<file path="src/rtl/sbox_cfg_pkg.sv">
// Shared geometry, state encoding and row type for the programmable 5-bit S-box loader.
package sbox_cfg_pkg;
  localparam int COL_W    = 5;
  localparam int COLS     = 4;
  localparam int ROWS     = 8;
  localparam int ENTRIES  = ROWS * COLS;
  localparam int COL_BITS = $clog2(COLS);
  localparam int ROW_BITS = $clog2(ROWS);
  localparam int ADDR_W   = ROW_BITS + COL_BITS;
  localparam int CNT_W    = ADDR_W + 1;
  localparam int ROW_W    = COLS * COL_W;

  typedef enum logic [2:0] {IDLE, LOAD, WRITE, VERIFY, DONE} loader_state_e;

  typedef logic [ROW_W-1:0] row_t;
endpackage

</file>
<file path="src/rtl/sbox_cfg_loader_if.sv">
// Entry stream (valid/ready/data) from the configuration front-end into the S-box loader.
interface sbox_cfg_loader_if;
  import sbox_cfg_pkg::*;

  logic             s_valid_i;
  logic             s_ready_o;
  logic [COL_W-1:0] s_data_i;

  modport master (output s_valid_i, output s_data_i, input s_ready_o);
  modport slave  (input s_valid_i, input s_data_i, output s_ready_o);
endinterface

</file>
<file path="src/rtl/sbox_cfg_loader.sv">
// S-box write-side loader: packs 32 streamed entries into 8 row writes and muxes the S-box address.
// Optional read-back check of every entry after the load: define SBOX_CFG_VERIFY_EN.
//
// state  | meaning
// IDLE   | datapath owns the S-box address, waiting for start_i
// LOAD   | accepting entries into the row buffer
// WRITE  | one-cycle row write strobe to the S-box
// VERIFY | reading back all entries against the shadow copy
// DONE   | one-cycle completion pulse
module sbox_cfg_loader
  import sbox_cfg_pkg::*;
(
  input  logic               clk,
  input  logic               rst_n,
  input  logic               start_i,
  input  logic               abort_i,
  sbox_cfg_loader_if.slave   s,
  input  logic [ADDR_W-1:0]  lookup_addr_i,
  output logic               sbox_update_o,
  output logic [ADDR_W-1:0]  sbox_addr_o,
  output row_t               sbox_wdata_o,
  input  logic [COL_W-1:0]   sbox_rdata_i,
  output logic               busy_o,
  output logic               done_o,
  output logic               err_o
);

  loader_state_e          state_q, state_d;
  logic [CNT_W-1:0]       cnt_q;
  row_t                   row_buf_q;
  row_t                   wdata_q;
  logic [COL_BITS-1:0]    col;
  logic [ROW_BITS-1:0]    wr_row;
  logic                   last_row;

  assign col      = cnt_q[COL_BITS-1:0];
  // cnt has already stepped past the row when WRITE is reached
  assign wr_row   = ROW_BITS'((cnt_q - CNT_W'(1)) >> COL_BITS);
  assign last_row = (cnt_q == CNT_W'(ENTRIES));

`ifdef SBOX_CFG_VERIFY_EN
  row_t              shadow_q [ROWS];
  logic [ADDR_W-1:0] vidx_q;
  logic              err_q;
  row_t              vrow;
  logic [COL_W-1:0]  vexp;

  assign vrow  = shadow_q[vidx_q[ADDR_W-1:COL_BITS]];
  assign vexp  = vrow[int'(vidx_q[COL_BITS-1:0])*COL_W +: COL_W];
  assign err_o = err_q;

  always_ff @(posedge clk or negedge rst_n) begin
    if (!rst_n) begin
      for (int i = 0; i < ROWS; i++) shadow_q[i] <= '0;
      vidx_q <= '0;
      err_q  <= 1'b0;
    end else begin
      if (state_q == IDLE && start_i) begin
        vidx_q <= '0;
        err_q  <= 1'b0;
      end
      if (state_q == WRITE) shadow_q[wr_row] <= row_buf_q;
      if (state_q == VERIFY) begin
        vidx_q <= vidx_q + ADDR_W'(1);
        if (sbox_rdata_i != vexp) err_q <= 1'b1;
      end
    end
  end
`else
  logic unused_rdata;
  assign unused_rdata = ^sbox_rdata_i;
  assign err_o        = 1'b0;
`endif

  always_ff @(posedge clk or negedge rst_n) begin
    if (!rst_n) state_q <= IDLE;
    else        state_q <= state_d;
  end

  always_comb begin
    state_d       = state_q;
    s.s_ready_o   = 1'b0;
    sbox_update_o = 1'b0;
    busy_o        = 1'b1;
    done_o        = 1'b0;
    sbox_addr_o   = cnt_q[ADDR_W-1:0];
    sbox_wdata_o  = wdata_q;
    case (state_q)
      IDLE: begin
        busy_o      = 1'b0;
        sbox_addr_o = lookup_addr_i;
        if (start_i) state_d = LOAD;
      end
      LOAD: begin
        s.s_ready_o = 1'b1;
        if (abort_i)                         state_d = IDLE;
        else if (s.s_valid_i && (&col))      state_d = WRITE;
      end
      WRITE: begin
        sbox_update_o = 1'b1;
        sbox_addr_o   = {wr_row, {COL_BITS{1'b0}}};
        sbox_wdata_o  = row_buf_q;
`ifdef SBOX_CFG_VERIFY_EN
        if (last_row) state_d = VERIFY;
`else
        if (last_row) state_d = DONE;
`endif
        else          state_d = LOAD;
      end
`ifdef SBOX_CFG_VERIFY_EN
      VERIFY: begin
        sbox_addr_o = vidx_q;
        if (&vidx_q) state_d = DONE;
      end
`endif
      DONE: begin
        done_o  = 1'b1;
        state_d = IDLE;
      end
      default: state_d = IDLE;
    endcase
  end

  always_ff @(posedge clk or negedge rst_n) begin
    if (!rst_n) begin
      cnt_q     <= '0;
      row_buf_q <= '0;
      wdata_q   <= '0;
    end else begin
      if (state_q == IDLE && start_i) begin
        cnt_q <= '0;
      end else if (state_q == LOAD && s.s_valid_i && !abort_i) begin
        row_buf_q[int'(col)*COL_W +: COL_W] <= s.s_data_i;
        cnt_q <= cnt_q + CNT_W'(1);
      end
      // keep the last written row on the port outside WRITE
      if (state_q == WRITE) wdata_q <= row_buf_q;
    end
  end

endmodule

</file>
<file path="src/flat_wrapper.sv">
// flat-port wrapper written by rule: the top's interface ports become plain ports
module sbox_cfg_loader_flat import sbox_cfg_pkg::*;
  (clk, rst_n, start_i, abort_i, lookup_addr_i, sbox_update_o, sbox_addr_o, sbox_wdata_o, sbox_rdata_i, busy_o, done_o, err_o, s_s_valid_i, s_s_data_i, s_s_ready_o);
  sbox_cfg_loader_if s_i ();
  input  logic clk;
  input  logic rst_n;
  input  logic start_i;
  input  logic abort_i;
  input  logic [ADDR_W-1:0] lookup_addr_i;
  output logic sbox_update_o;
  output logic [ADDR_W-1:0] sbox_addr_o;
  output row_t sbox_wdata_o;
  input  logic [COL_W-1:0] sbox_rdata_i;
  output logic busy_o;
  output logic done_o;
  output logic err_o;
  input wire logic [$bits(s_i.s_valid_i)-1:0] s_s_valid_i;
  input wire logic [$bits(s_i.s_data_i)-1:0] s_s_data_i;
  output wire logic [$bits(s_i.s_ready_o)-1:0] s_s_ready_o;
  assign s_i.s_valid_i = s_s_valid_i;
  assign s_i.s_data_i = s_s_data_i;
  assign s_s_ready_o = s_i.s_ready_o;
  sbox_cfg_loader u_core (.clk(clk), .rst_n(rst_n), .start_i(start_i), .abort_i(abort_i), .s(s_i), .lookup_addr_i(lookup_addr_i), .sbox_update_o(sbox_update_o), .sbox_addr_o(sbox_addr_o), .sbox_wdata_o(sbox_wdata_o), .sbox_rdata_i(sbox_rdata_i), .busy_o(busy_o), .done_o(done_o), .err_o(err_o));
endmodule
</file>
<file path="config.mk">
export PLATFORM = ihp-sg13g2
export DESIGN_NAME = sbox_cfg_loader_flat
export DESIGN_NICKNAME = d
export VERILOG_FILES = /design/src/rtl/sbox_cfg_pkg.sv /design/src/rtl/sbox_cfg_loader_if.sv /design/src/rtl/sbox_cfg_loader.sv /design/src/flat_wrapper.sv
export SDC_FILE = /design/constraint.sdc
export NUM_CORES = 1
export LEC_CHECK = 0
export BUFFER_PORTS_ARGS = -buffer_cell sg13g2_buf_2
export CAP_MARGIN = 20
export CORE_MARGIN = 30
export CORE_UTILIZATION = 54
export DETAILED_ROUTE_END_ITERATION = 10
export HOLD_SLACK_MARGIN = 0.15
export PLACE_DENSITY = 0.92
export SYNTH_ARGS = -nofsm -noshare
export SYNTH_HDL_FRONTEND = slang
export SYNTH_SLANG_ARGS = --single-unit
</file>
<file path="constraint.sdc">
create_clock -name clk -period 1.4 [get_ports clk]
set_input_delay 0.28 -clock clk [delete_from_list [all_inputs] [get_ports clk]]
set_output_delay 0.28 -clock clk [all_outputs]
set_load 0.05 [all_outputs]
</file>
==> out/results.tsv, run 1 <==
stage	metric	value	unit
outcome	status	finished clean	
clocking	clock latency on the worst-skew pair	0.23	ns
setup_path	WS Path Type	reg -> out	
synth	Syn Inst Count	164	
setup_path	Worst EP arrival	1.11	ns
floorplan	row count	22	
setup_path	Critical Path End Type	primary output	
pwr	power share of the clock group	17.0	%
routing	DRC	0	
global_route	Total GRT Usage	4.569	%
clocking	Worst-path clk slew	0.05	ns
global_route	initial antenna violation count	0	
synth	Avg Inst Size Synth	23.68	sq um
pwr	combinational power share	13.2	%
sta	final worst setup slack	0.008764	ns
sta	fmax	718.8	MHz
floorplan	DIE AREA	20970	sq um
sta	Worst Skew	0.005062	ns
routing	DR iter-0 viols	66	
pwr	IR drop worst, VDD	0.003326	V
sta	Final Hold Fails	0	
clocking	CTS Sinks	49	
pwr	Seq pwr share	69.8	%
layout	number of inserted diodes	0	
synth	share of the yosys chip area belonging to registers	61.82	%
sta	Final Cycle Share	99.37	%
layout	post-route insts no fill	244	
global_route	largest net degree at the start of global routing	9	
routing	DR vias	1475	
routing	Avg Vias per Cell	6.045	
setup_path	reg2reg setup slack	0.20	ns
routing	Detailed Route WL	7.271	mm
setup_path	Critical R2R Launch	u_core.cnt_q[2]	
sta	post-layout min period	1.391	ns
pwr	Leakage	179.8	nW
synth	Mapped Area	3883	sq um
routing	antenna viol nets, final	0	
synth	synthesized flop and latch total	49	
routing	routed wire length per instance	29.80	um
hold_path	hold crit path type	in -> async	
clocking	TritonCTS clock tree	built	
placement	placed insts	219	
clocking	CTS buffer count	9	
setup_path	Crit path required time	1.12	ns
clocking	CTS Root Cell	buf_4	
layout	P&R area growth vs syn	24.21	%
layout	share of cells above drive strength 1	33.20	%
global_route	grt ovf	0	
placement	hpwl dp	5.419	mm
synth	syn_nets	184	
clocking	htree depth	3	
sta	Setup-failing EPs final	0	
floorplan	DIE HEIGHT	144.8	um
sta	actual slew at the worst max-slew pin	0.2806	ns
placement	I/O Buffers	43	
synth	YS warnings	1	
placement	GP Congestion	0.5462	
floorplan	Initial Util	55.27	%
routing	DRT Pass-1 Iters	4	
global_route	via count of the first global-routing pass	1558	
layout	Reg area	2410	sq um
pwr	cell area power density	670.3	nW/um^2
sta	Slew headroom	88.81	%
sta	max-slew violation count	0	
pwr	Int Power	2.644	mW
sta	max-fanout violation count	0	
synth	Synth cell types	29	
pwr	switching part of the total	18.22	%
floorplan	Core Box Area	7025	sq um
global_route	first-pass GRT wire length	10.79	mm
clocking	Clock Path Buffers	2	
sta	RSZ-0062 raised after global routing	true	
pwr	Psw	589.1	uW
setup_path	R2R depth	5	
layout	area of the multi-input gates	1354	sq um
setup_path	CP Launch Type	flip-flop	
floorplan	num tapcells	0	
job	Max Cap Viol	0	
setup_path	r2r endpoint	u_core.cnt_q[5]	
placement	dpl ws	0.07454	ns
layout	# nets final	259	
setup_path	Crit Path Max Fanout	3	
sta	Hold WS	0.2440	ns
floorplan	Die Wd	144.8	um
layout	FILL cells	293	
floorplan	I/O pin count	50	
==> layout make-up <==
type,instances,area share [%]
clock inverter,7,0.7901
inverter,4,0.4891
tie,1,0.1505
sequential,49,49.96
timing repair buffer,73,17.83
clock buffer,9,2.709
multi-input combinational,101,28.07
==> what timing repair did <==
action                     CTS  global route
setup buffers                0             9
hold buffers                 0             0
pin swaps                    1             6
setup endpoints to repair   24            23
resized for setup           17            33
==> cell usage in the layout, fill, tap and decap left out <==
cell type,n
dfrbpq_1,44
mux2_1,35
buf_2,31
buf_4,22
buf_1,18
buf_8,11
inv_1,10
o21ai_1,10
nor2_1,9
nand2_1,8
mux2_2,5
dfrbpq_2,5
nand3_1,4
a21oi_1,3
nand4_1,3
xnor2_1,3
nand2b_1,2
nor2_2,2
nor4_2,2
nor2b_1,2
nand3b_1,2
and3_1,2
and4_1,2
nand2_2,1
inv_2,1
nor3_2,1
or2_1,1
nor3_1,1
a22oi_1,1
xor2_1,1
or3_1,1
tielo,1
==> sequential cells by signal, indices dropped and copies added, names as in the netlist <==
| signal | count |
|---|---|
| u_core.row_buf_q | 20 |
| u_core.cnt_q | 6 |
| u_core.wdata_q | 20 |
| u_core.state_q | 3 |
==> worst max path at each step <==
| stage | from | to | slack (ns) | depth (start not counted) |
|---|---|---|---|---|
| finish | u_core.cnt_q[2] | sbox_addr_o[4] | 0.009 | 5 |
| global route | u_core.cnt_q[2] | sbox_addr_o[4] | -0.07 | 5 |
| CTS | u_core.state_q[1] | sbox_addr_o[4] | -0.007 | 6 |
| detailed placement | u_core.state_q[0] | sbox_addr_o[3] | 0.07 | 7 |
| global placement | u_core.state_q[0] | sbox_addr_o[3] | 0.11 | 7 |
| floorplan | u_core.cnt_q[1] | sbox_addr_o[4] | 0.09 | 4 |
==> power by group through the flow <==
stage / Sequential [mW] / Combinational [mW] / Clock [mW]
finish: 2.26 / 0.426 / 0.549
global route: 2.27 / 0.452 / 0.618
CTS: 2.26 / 0.379 / 0.564
detailed placement: 2.28 / 0.371 / 0
global placement: 2.28 / 0.360 / 0
floorplan: 2.26 / 0.287 / 0
==> logic make-up (layout without fill, tap and decap cells) <==
family | Yosys count | count (layout) | share of synthesized area (%)
muxes | 40 | 40 | 18.93
and+or+nand+nor | 43 | 43 | 10.47
buffers and inverters | 13 | 93 | 3.785
AOI/OAI and AO/OA | 14 | 14 | 3.317
other | 1 | 1 | 0.1869
DFF | 49 | 49 | 61.82
xor gates and xnor gates | 4 | 4 | 1.495
==> layer usage <==
layer   vias to the layer above  global-route usage [%]  wire length [um]
Metal2                      700                   10.47              3739
Metal4                        0                       0                51
Metal1                      761                       -                 -
Metal5                        -                       0                 0
Metal3                       14                   8.050              3480
==> stage by stage <==
| step | util, % | setup TNS [ns] | cell area [sq um] | total power [mW] |
|---|---|---|---|---|
| after detailed placement | 61.31 | 0 | 4307 | 2.653 |
| after floorplan | - | 0 | 3883 | 2.542 |
| after CTS | 64.64 | -0.006994 | 4541 | 3.201 |
| after global placement | 61.31 | 0 | 4307 | 2.638 |
| after global routing | 68.65 | -0.2040 | 4823 | 3.340 |
| final | 68.65 | 0 | 4823 | 3.233 |
==> synth_stat cells <==
master | count | share of area (%)
or3_1 | 1 | 0.33
and4_1 | 2 | 0.75
nor4_2 | 1 | 0.56
nand4_1 | 3 | 0.84
buf_2 | 3 | 0.70
buf_16 | 1 | 1.2
nand3b_1 | 2 | 0.65
xnor2_1 | 3 | 1.1
inv_1 | 4 | 0.56
dfrbpq_1 | 49 | 62
a22oi_1 | 1 | 0.28
buf_8 | 1 | 0.61
tielo | 1 | 0.19
and3_1 | 2 | 0.65
nor2_1 | 10 | 1.9
nor2b_1 | 2 | 0.47
xor2_1 | 1 | 0.37
nand3_1 | 4 | 0.93
buf_1 | 4 | 0.75
nor3_1 | 2 | 0.47
nand2_1 | 9 | 1.7
nor2_2 | 1 | 0.28
or2_1 | 1 | 0.23
nor4_1 | 1 | 0.28
a21oi_1 | 3 | 0.70
mux2_1 | 35 | 16
nand2b_1 | 2 | 0.47
mux2_2 | 5 | 2.6
o21ai_1 | 10 | 2.3
==> critical path, cell delays in order (launching register included) <==
cell      delay, ns
dfrbpq_2       0.20
nor4_2         0.22
buf_2          0.14
o21ai_1        0.06
a22oi_1        0.13
buf_8          0.13
(Power assumes the default switching activity.)
==> run 2, diff against run 1 <==
--- a/config.mk
+++ b/config.mk
@@ -7,6 +7,7 @@
 export LEC_CHECK = 0
 export BUFFER_PORTS_ARGS = -buffer_cell sg13g2_buf_2
 export CAP_MARGIN = 20
+export CORE_ASPECT_RATIO = 1.1
 export CORE_MARGIN = 30
 export CORE_UTILIZATION = 54
 export DETAILED_ROUTE_END_ITERATION = 10
==> constraint.sdc (replaced) <==
create_clock -name clk -period 1.5 [get_ports clk]
set_input_delay 0.3 -clock clk [delete_from_list [all_inputs] [get_ports clk]]
set_output_delay 0.3 -clock clk [all_outputs]
set_load 0.05 [all_outputs]
==> run 2 against run 1 <==
Global-route usage grew 0.22 points. Total power shrank 7.8%. Critical path depth grew 1. Critical path type unchanged. Sequential share of layout area grew 2.0 points. Clock-buffer cell count is the same. Cell area shrank 3.9%. Combinational power shrank 16%. Sequential power shrank 7%. Via count shrank 4.7%. Clock skew shrank 0.00058 ns.
==> out/results.tsv, run 2 (synthesis results as in run 1) <==
stage	metric	value	unit
setup_path	reg2reg setup slack	0.26	ns
floorplan	DIE AREA	20980	sq um
placement	placed insts	218	
global_route	largest net degree at the start of global routing	9	
global_route	first-pass GRT wire length	10.79	mm
layout	share of cells above drive strength 1	31.51	%
floorplan	I/O pin count	50	
routing	Avg Vias per Cell	5.908	
placement	dpl ws	0.1101	ns
routing	DRC	0	
layout	# nets final	253	
layout	final instance area	4634	sq um
setup_path	Crit Path Max Fanout	7	
clocking	clock latency on the worst-skew pair	0.23	ns
routing	DR iter-0 viols	76	
hold_path	hold crit path type	in -> reg	
sta	fmax	711.6	MHz
clocking	htree depth	3	
placement	GP Congestion	0.5579	
global_route	via count of the first global-routing pass	1525	
clocking	Clock Path Buffers	2	
setup_path	Critical Path End Type	primary output	
layout	FILL cells	308	
sta	max-slew violation count	0	
routing	routed wire length per instance	29.88	um
sta	Final Hold Fails	0	
outcome	status	finished clean	
layout	number of inserted diodes	0	
sta	Worst Skew	0.004485	ns
global_route	initial antenna violation count	0	
floorplan	num tapcells	0	
layout	post-route insts no fill	238	
clocking	CTS buffer count	9	
sta	Setup-failing EPs final	0	
routing	antenna viol nets, final	0	
routing	Metal2 WL	3.710	mm
floorplan	Initial Util	55.71	%
sta	Final Cycle Share	93.68	%
sta	max-fanout violation count	0	
sta	RSZ-0062 raised after global routing	false	
setup_path	Crit path required time	1.20	ns
job	Max Cap Viol	0	
layout	Largest regs	u_core.row_buf_q: 20 flops, u_core.wdata_q: 20 flops, u_core.cnt_q: 6 flops	
sta	setup TNS	0	ns
routing	DRT Pass-1 Iters	4	
setup_path	CP Launch Type	flip-flop	
global_route	grt ovf	0	
sta	post-layout min period	1.405	ns
global_route	Total GRT Usage	4.786	%
placement	placed cell areas	4302	sq um
clocking	Worst-path clk slew	0.05	ns
sta	final worst setup slack	0.09475	ns
routing	wire length on Metal3	3.349	mm
setup_path	WS Path Type	reg -> out	
routing	Metal4 routed WL	52	um
routing	DR vias	1406	
pwr	cell area power density	643.1	nW/um^2
routing	Detailed Route WL	7.112	mm
floorplan	DIE HEIGHT	148.9	um
placement	hpwl dp	5.695	mm
floorplan	Core Box Area	6969	sq um
layout	P&R area growth vs syn	19.35	%
clocking	CTS Root Cell	buf_4	
floorplan	row count	23	
setup_path	Worst EP arrival	1.11	ns
layout	most frequent cells in the layout	46 x dfrbpq_1, 40 x buf_2, 35 x mux2_1, 17 x buf_4, 15 x buf_1	
layout	commonest non-fill, non-tap cell in the layout	dfrbpq_1	
pwr	IR drop worst, VDD	0.001969	V
placement	I/O Buffers	43	
clocking	TritonCTS clock tree	built	
sta	actual slew at the worst max-slew pin	0.2397	ns
floorplan	Die Wd	140.9	um
clocking	CTS Sinks	49	
sta	Slew headroom	90.44	%
pwr	Leakage	180.2	nW
[run 2: cell count changes in the layout (fill, tap and decap cells not counted), sizes merged]
cell,delta
buf,-6
[run 2: metal layers]
layer | part of all wire, % | global-route usage, % | vias to the layer above
Metal3 | 47 | 7.700 | 13
Metal4 | 0.73 | 0 | 0
Metal1 | - | - | 753
Metal2 | 52 | 11.89 | 640
Metal5 | 0 | 0 | -
[run 2: per-stage QoR]
stage / hold WS (ns) / utilization (%) / power, mW
3_3_place_gp: 0.3088 / 61.73 / 2.459
6_report: 0.2815 / 66.49 / 2.980
5_1_grt: 0.2644 / 66.49 / 3.076
4_1_cts: 0.2729 / 65.17 / 2.986
2_1_floorplan: 0.2839 / - / 2.373
3_5_place_dp: 0.3104 / 61.73 / 2.478
[run 2: area by class of cell]
cell class	count	area [sq um]	share of cell area, %
Timing Repair Buffer	67	682.2	14.72
Inverter	4	23.59	0.5090
Tie cell	1	7.258	0.1566
Clock buffer	9	130.6	2.819
Multi-Input combinational cell	101	1346	29.05
Clock inverter	7	38.10	0.8222
Sequential cell	49	2406	51.92
[run 2: path summary, 6_finish.rpt]
kind	startpoint	endpoint	depth (start not counted)
worst min register to register	u_core.row_buf_q[14]	u_core.row_buf_q[14]	1
max in group asynchronous	rst_n	u_core.row_buf_q[19]	3
worst min-delay path	s_s_data_i[4]	u_core.row_buf_q[4]	2
worst max register to register	u_core.cnt_q[0]	u_core.row_buf_q[19]	5
worst max-delay path	u_core.state_q[0]	sbox_wdata_o[3]	6
min in group asynchronous	rst_n	u_core.state_q[2]	1
[run 2: critical path: stages (launching register included)]
cell	delay [ns]
dfrbpq_2	0.22
nor2_2	0.08
nand2_2	0.11
buf_1	0.11
buf_1	0.09
mux2_1	0.16
buf_8	0.10
[run 2: where the power goes]
| part | total (mW) | switching, mW | internal (mW) |
|---|---|---|---|
| sequential | 2.11 | 0.0725 | 2.04 |
| clock | 0.513 | 0.278 | 0.235 |
| combinational | 0.358 | 0.185 | 0.173 |
| total | 2.98 | 0.535 | 2.44 |
[run 2: what timing repair did]
action	in CTS	in global routing
endpoints found under the setup margin	21	25
setup buffers	4	0
resized for setup	7	20
hold buffers	0	0
pin swaps	0	1
==> run 3, diff against run 2 <==
--- a/config.mk
+++ b/config.mk
@@ -8,7 +8,7 @@
 export BUFFER_PORTS_ARGS = -buffer_cell sg13g2_buf_2
 export CAP_MARGIN = 20
 export CORE_ASPECT_RATIO = 1.1
-export CORE_MARGIN = 30
+export CORE_MARGIN = 20
 export CORE_UTILIZATION = 54
 export DETAILED_ROUTE_END_ITERATION = 10
 export HOLD_SLACK_MARGIN = 0.15
==> constraint.sdc (replaced) <==
create_clock -name clk -period 1.4 [get_ports clk]
set_input_delay 0.28 -clock clk [delete_from_list [all_inputs] [get_ports clk]]
set_output_delay 0.28 -clock clk [all_outputs]
set_load 0.05 [all_outputs]
==> run 3 against run 2 <==
Global-route usage is 1.2 points higher. Critical path depth stayed put. Non-clock buffer count is 1 higher. Via count is 1.4% higher. Cell area is 2.7% higher. Largest cell class unchanged.
==> out/results.tsv, run 3 (synthesis results as in run 1) <==
stage	metric	value	unit
clocking	TritonCTS clock tree	built	
clocking	Clock Path Buffers	2	
floorplan	I/O pin count	50	
placement	dpl ws	0.1059	ns
layout	final instance area	4757	sq um
floorplan	Core Box Area	6706	sq um
pwr	total chip power	3.215	mW
global_route	initial antenna violation count	0	
clocking	CTS buffer count	9	
floorplan	DIE AREA	15580	sq um
floorplan	Die Wd	120.9	um
placement	placed cell areas	4298	sq um
sta	max-fanout violation count	0	
floorplan	DIE HEIGHT	128.9	um
placement	hpwl dp	5.040	mm
sta	post-layout min period	1.351	ns
global_route	Total GRT Usage	5.985	%
sta	Hold WS	0.2703	ns
clocking	CTS Hold Bufs	0	
global_route	via count of the first global-routing pass	1494	
outcome	status	finished clean	
floorplan	num tapcells	0	
routing	Detailed Route WL	6.597	mm
clocking	CTS Sinks	49	
sta	actual slew at the worst max-slew pin	0.2778	ns
layout	most frequent cells in the layout	46 x dfrbpq_1, 34 x mux2_1, 28 x buf_2, 26 x buf_4, 15 x buf_1	
hold_path	hold crit path type	in -> reg	
sta	final worst setup slack	0.04877	ns
clocking	Worst-path clk slew	0.05	ns
sta	Worst Skew	0.005622	ns
floorplan	row count	22	
routing	DR vias	1426	
setup_path	CP dominant cell by count	buf_8	
layout	share of cells above drive strength 1	32.22	%
layout	Largest regs	u_core.row_buf_q: 20 flops, u_core.wdata_q: 20 flops, u_core.cnt_q: 6 flops	
routing	DR iter-0 viols	125	
routing	routed wire length per instance	27.60	um
routing	DRC	0	
pwr	Leakage	159.0	nW
setup_path	Worst EP arrival	1.07	ns
layout	number of inserted diodes	0	
routing	Avg Vias per Cell	5.967	
setup_path	WS Path Type	reg -> out	
setup_path	CP bufs+invs	3	
routing	DRT Pass-1 Iters	4	
sta	Final Cycle Share	96.52	%
setup_path	Critical Path Max Stage Delay	0.22	ns
setup_path	Critical-path top delay cell	dfrbpq_2	
setup_path	CP Launch Type	flip-flop	
job	Max Cap Viol	0	
clocking	htree depth	3	
clocking	CTS Root Cell	buf_4	
sta	Final Hold Fails	0	
setup_path	Crit path required time	1.12	ns
layout	commonest non-fill, non-tap cell in the layout	dfrbpq_1	
layout	P&R area growth vs syn	22.52	%
setup_path	Top Family by Delay on Critical Path	buffers and inverters	
placement	GP Congestion	0.5562	
setup_path	Critical Path End Type	primary output	
sta	max-slew violation count	0	
setup_path	CP cell instances	nor2_2 > nand2_2 > buf_8 > buf_8 > mux2_1 > buf_4	
global_route	largest net degree at the start of global routing	9	
sta	Slew headroom	88.92	%
clocking	clock latency on the worst-skew pair	0.23	ns
layout	# nets final	254	
placement	I/O Buffers	43	
pwr	IR drop worst, VDD	0.003367	V
global_route	grt ovf	0	
sta	fmax	740.1	MHz
pwr	cell area power density	675.7	nW/um^2
routing	antenna viol nets, final	0	
setup_path	Crit Path Max Fanout	8	
sta	Setup-failing EPs final	0	
global_route	first-pass GRT wire length	10.06	mm
layout	FILL cells	278	
floorplan	Initial Util	57.90	%
[run 3: cell types whose count changed in the layout (fill, tap and decap cells not counted), sizes merged]
cell	before	now
buf	76	77
[run 3: layer usage]
layer | track usage (%) | part of all wire (%) | routed length (um) | up-vias
Metal3 | 9.432 | 43 | 2845 | 22
Metal5 | 0 | 0 | 0 | -
Metal4 | 0 | 1.4 | 90 | 0
Metal1 | - | - | - | 757
Metal2 | 15.22 | 55 | 3661 | 647
[run 3: worst reg2reg max path: cells and delay by family (launching register included)]
family                 cells  stage delay (ns)
and+or+nand+nor            3             0.64
DFF                        1             0.20
buffers and inverters      1             0.13
AOI/OAI and AO/OA          1             0.07
[run 3: worst paths after layout]
check | end | cells after the start | slack [ns] | from
max in group asynchronous | u_core.row_buf_q[18] | 3 | 0.72 | rst_n
worst min register to register | u_core.row_buf_q[9] | 1 | 0.32 | u_core.row_buf_q[9]
worst max-delay path | sbox_wdata_o[15] | 6 | 0.05 | u_core.state_q[0]
worst min-delay path | u_core.row_buf_q[9] | 2 | 0.27 | s_s_data_i[4]
worst max register to register | u_core.cnt_q[5] | 5 | 0.24 | u_core.cnt_q[0]
min in group asynchronous | u_core.state_q[0] | 1 | 0.31 | rst_n
[run 3: cell type report]
cell class,instances,area [sq um],share of cell area (%)
Clock buffer,9,130.6,2.746
Clock inverter,7,38.10,0.8009
Inverter,4,21.77,0.4577
Multi-Input combinational cell,101,1355,28.49
Sequential cell,49,2406,50.57
Tie cell,1,7.258,0.1526
Timing Repair Buffer,68,798.3,16.78
[run 3: timing repair]
action,CTS,global route
setup buffers,2,6
resized for setup,26,14
setup endpoints to repair,22,22
[run 3: report_power, final]
part / internal [mW] / total [mW] / switching (mW)
logic: 0.201 / 0.410 / 0.209
registers: 2.18 / 2.26 / 0.0749
clock network: 0.252 / 0.547 / 0.295
[run 3: metrics by stage]
stage               utilization (%)  cells  TNS [ns]
floorplan                         -    164         0
global placement              64.10    215         0
detailed placement            64.10    215         0
CTS                           69.24    233         0
global route                  70.94    239  -0.04868
finish                        70.94    239         0
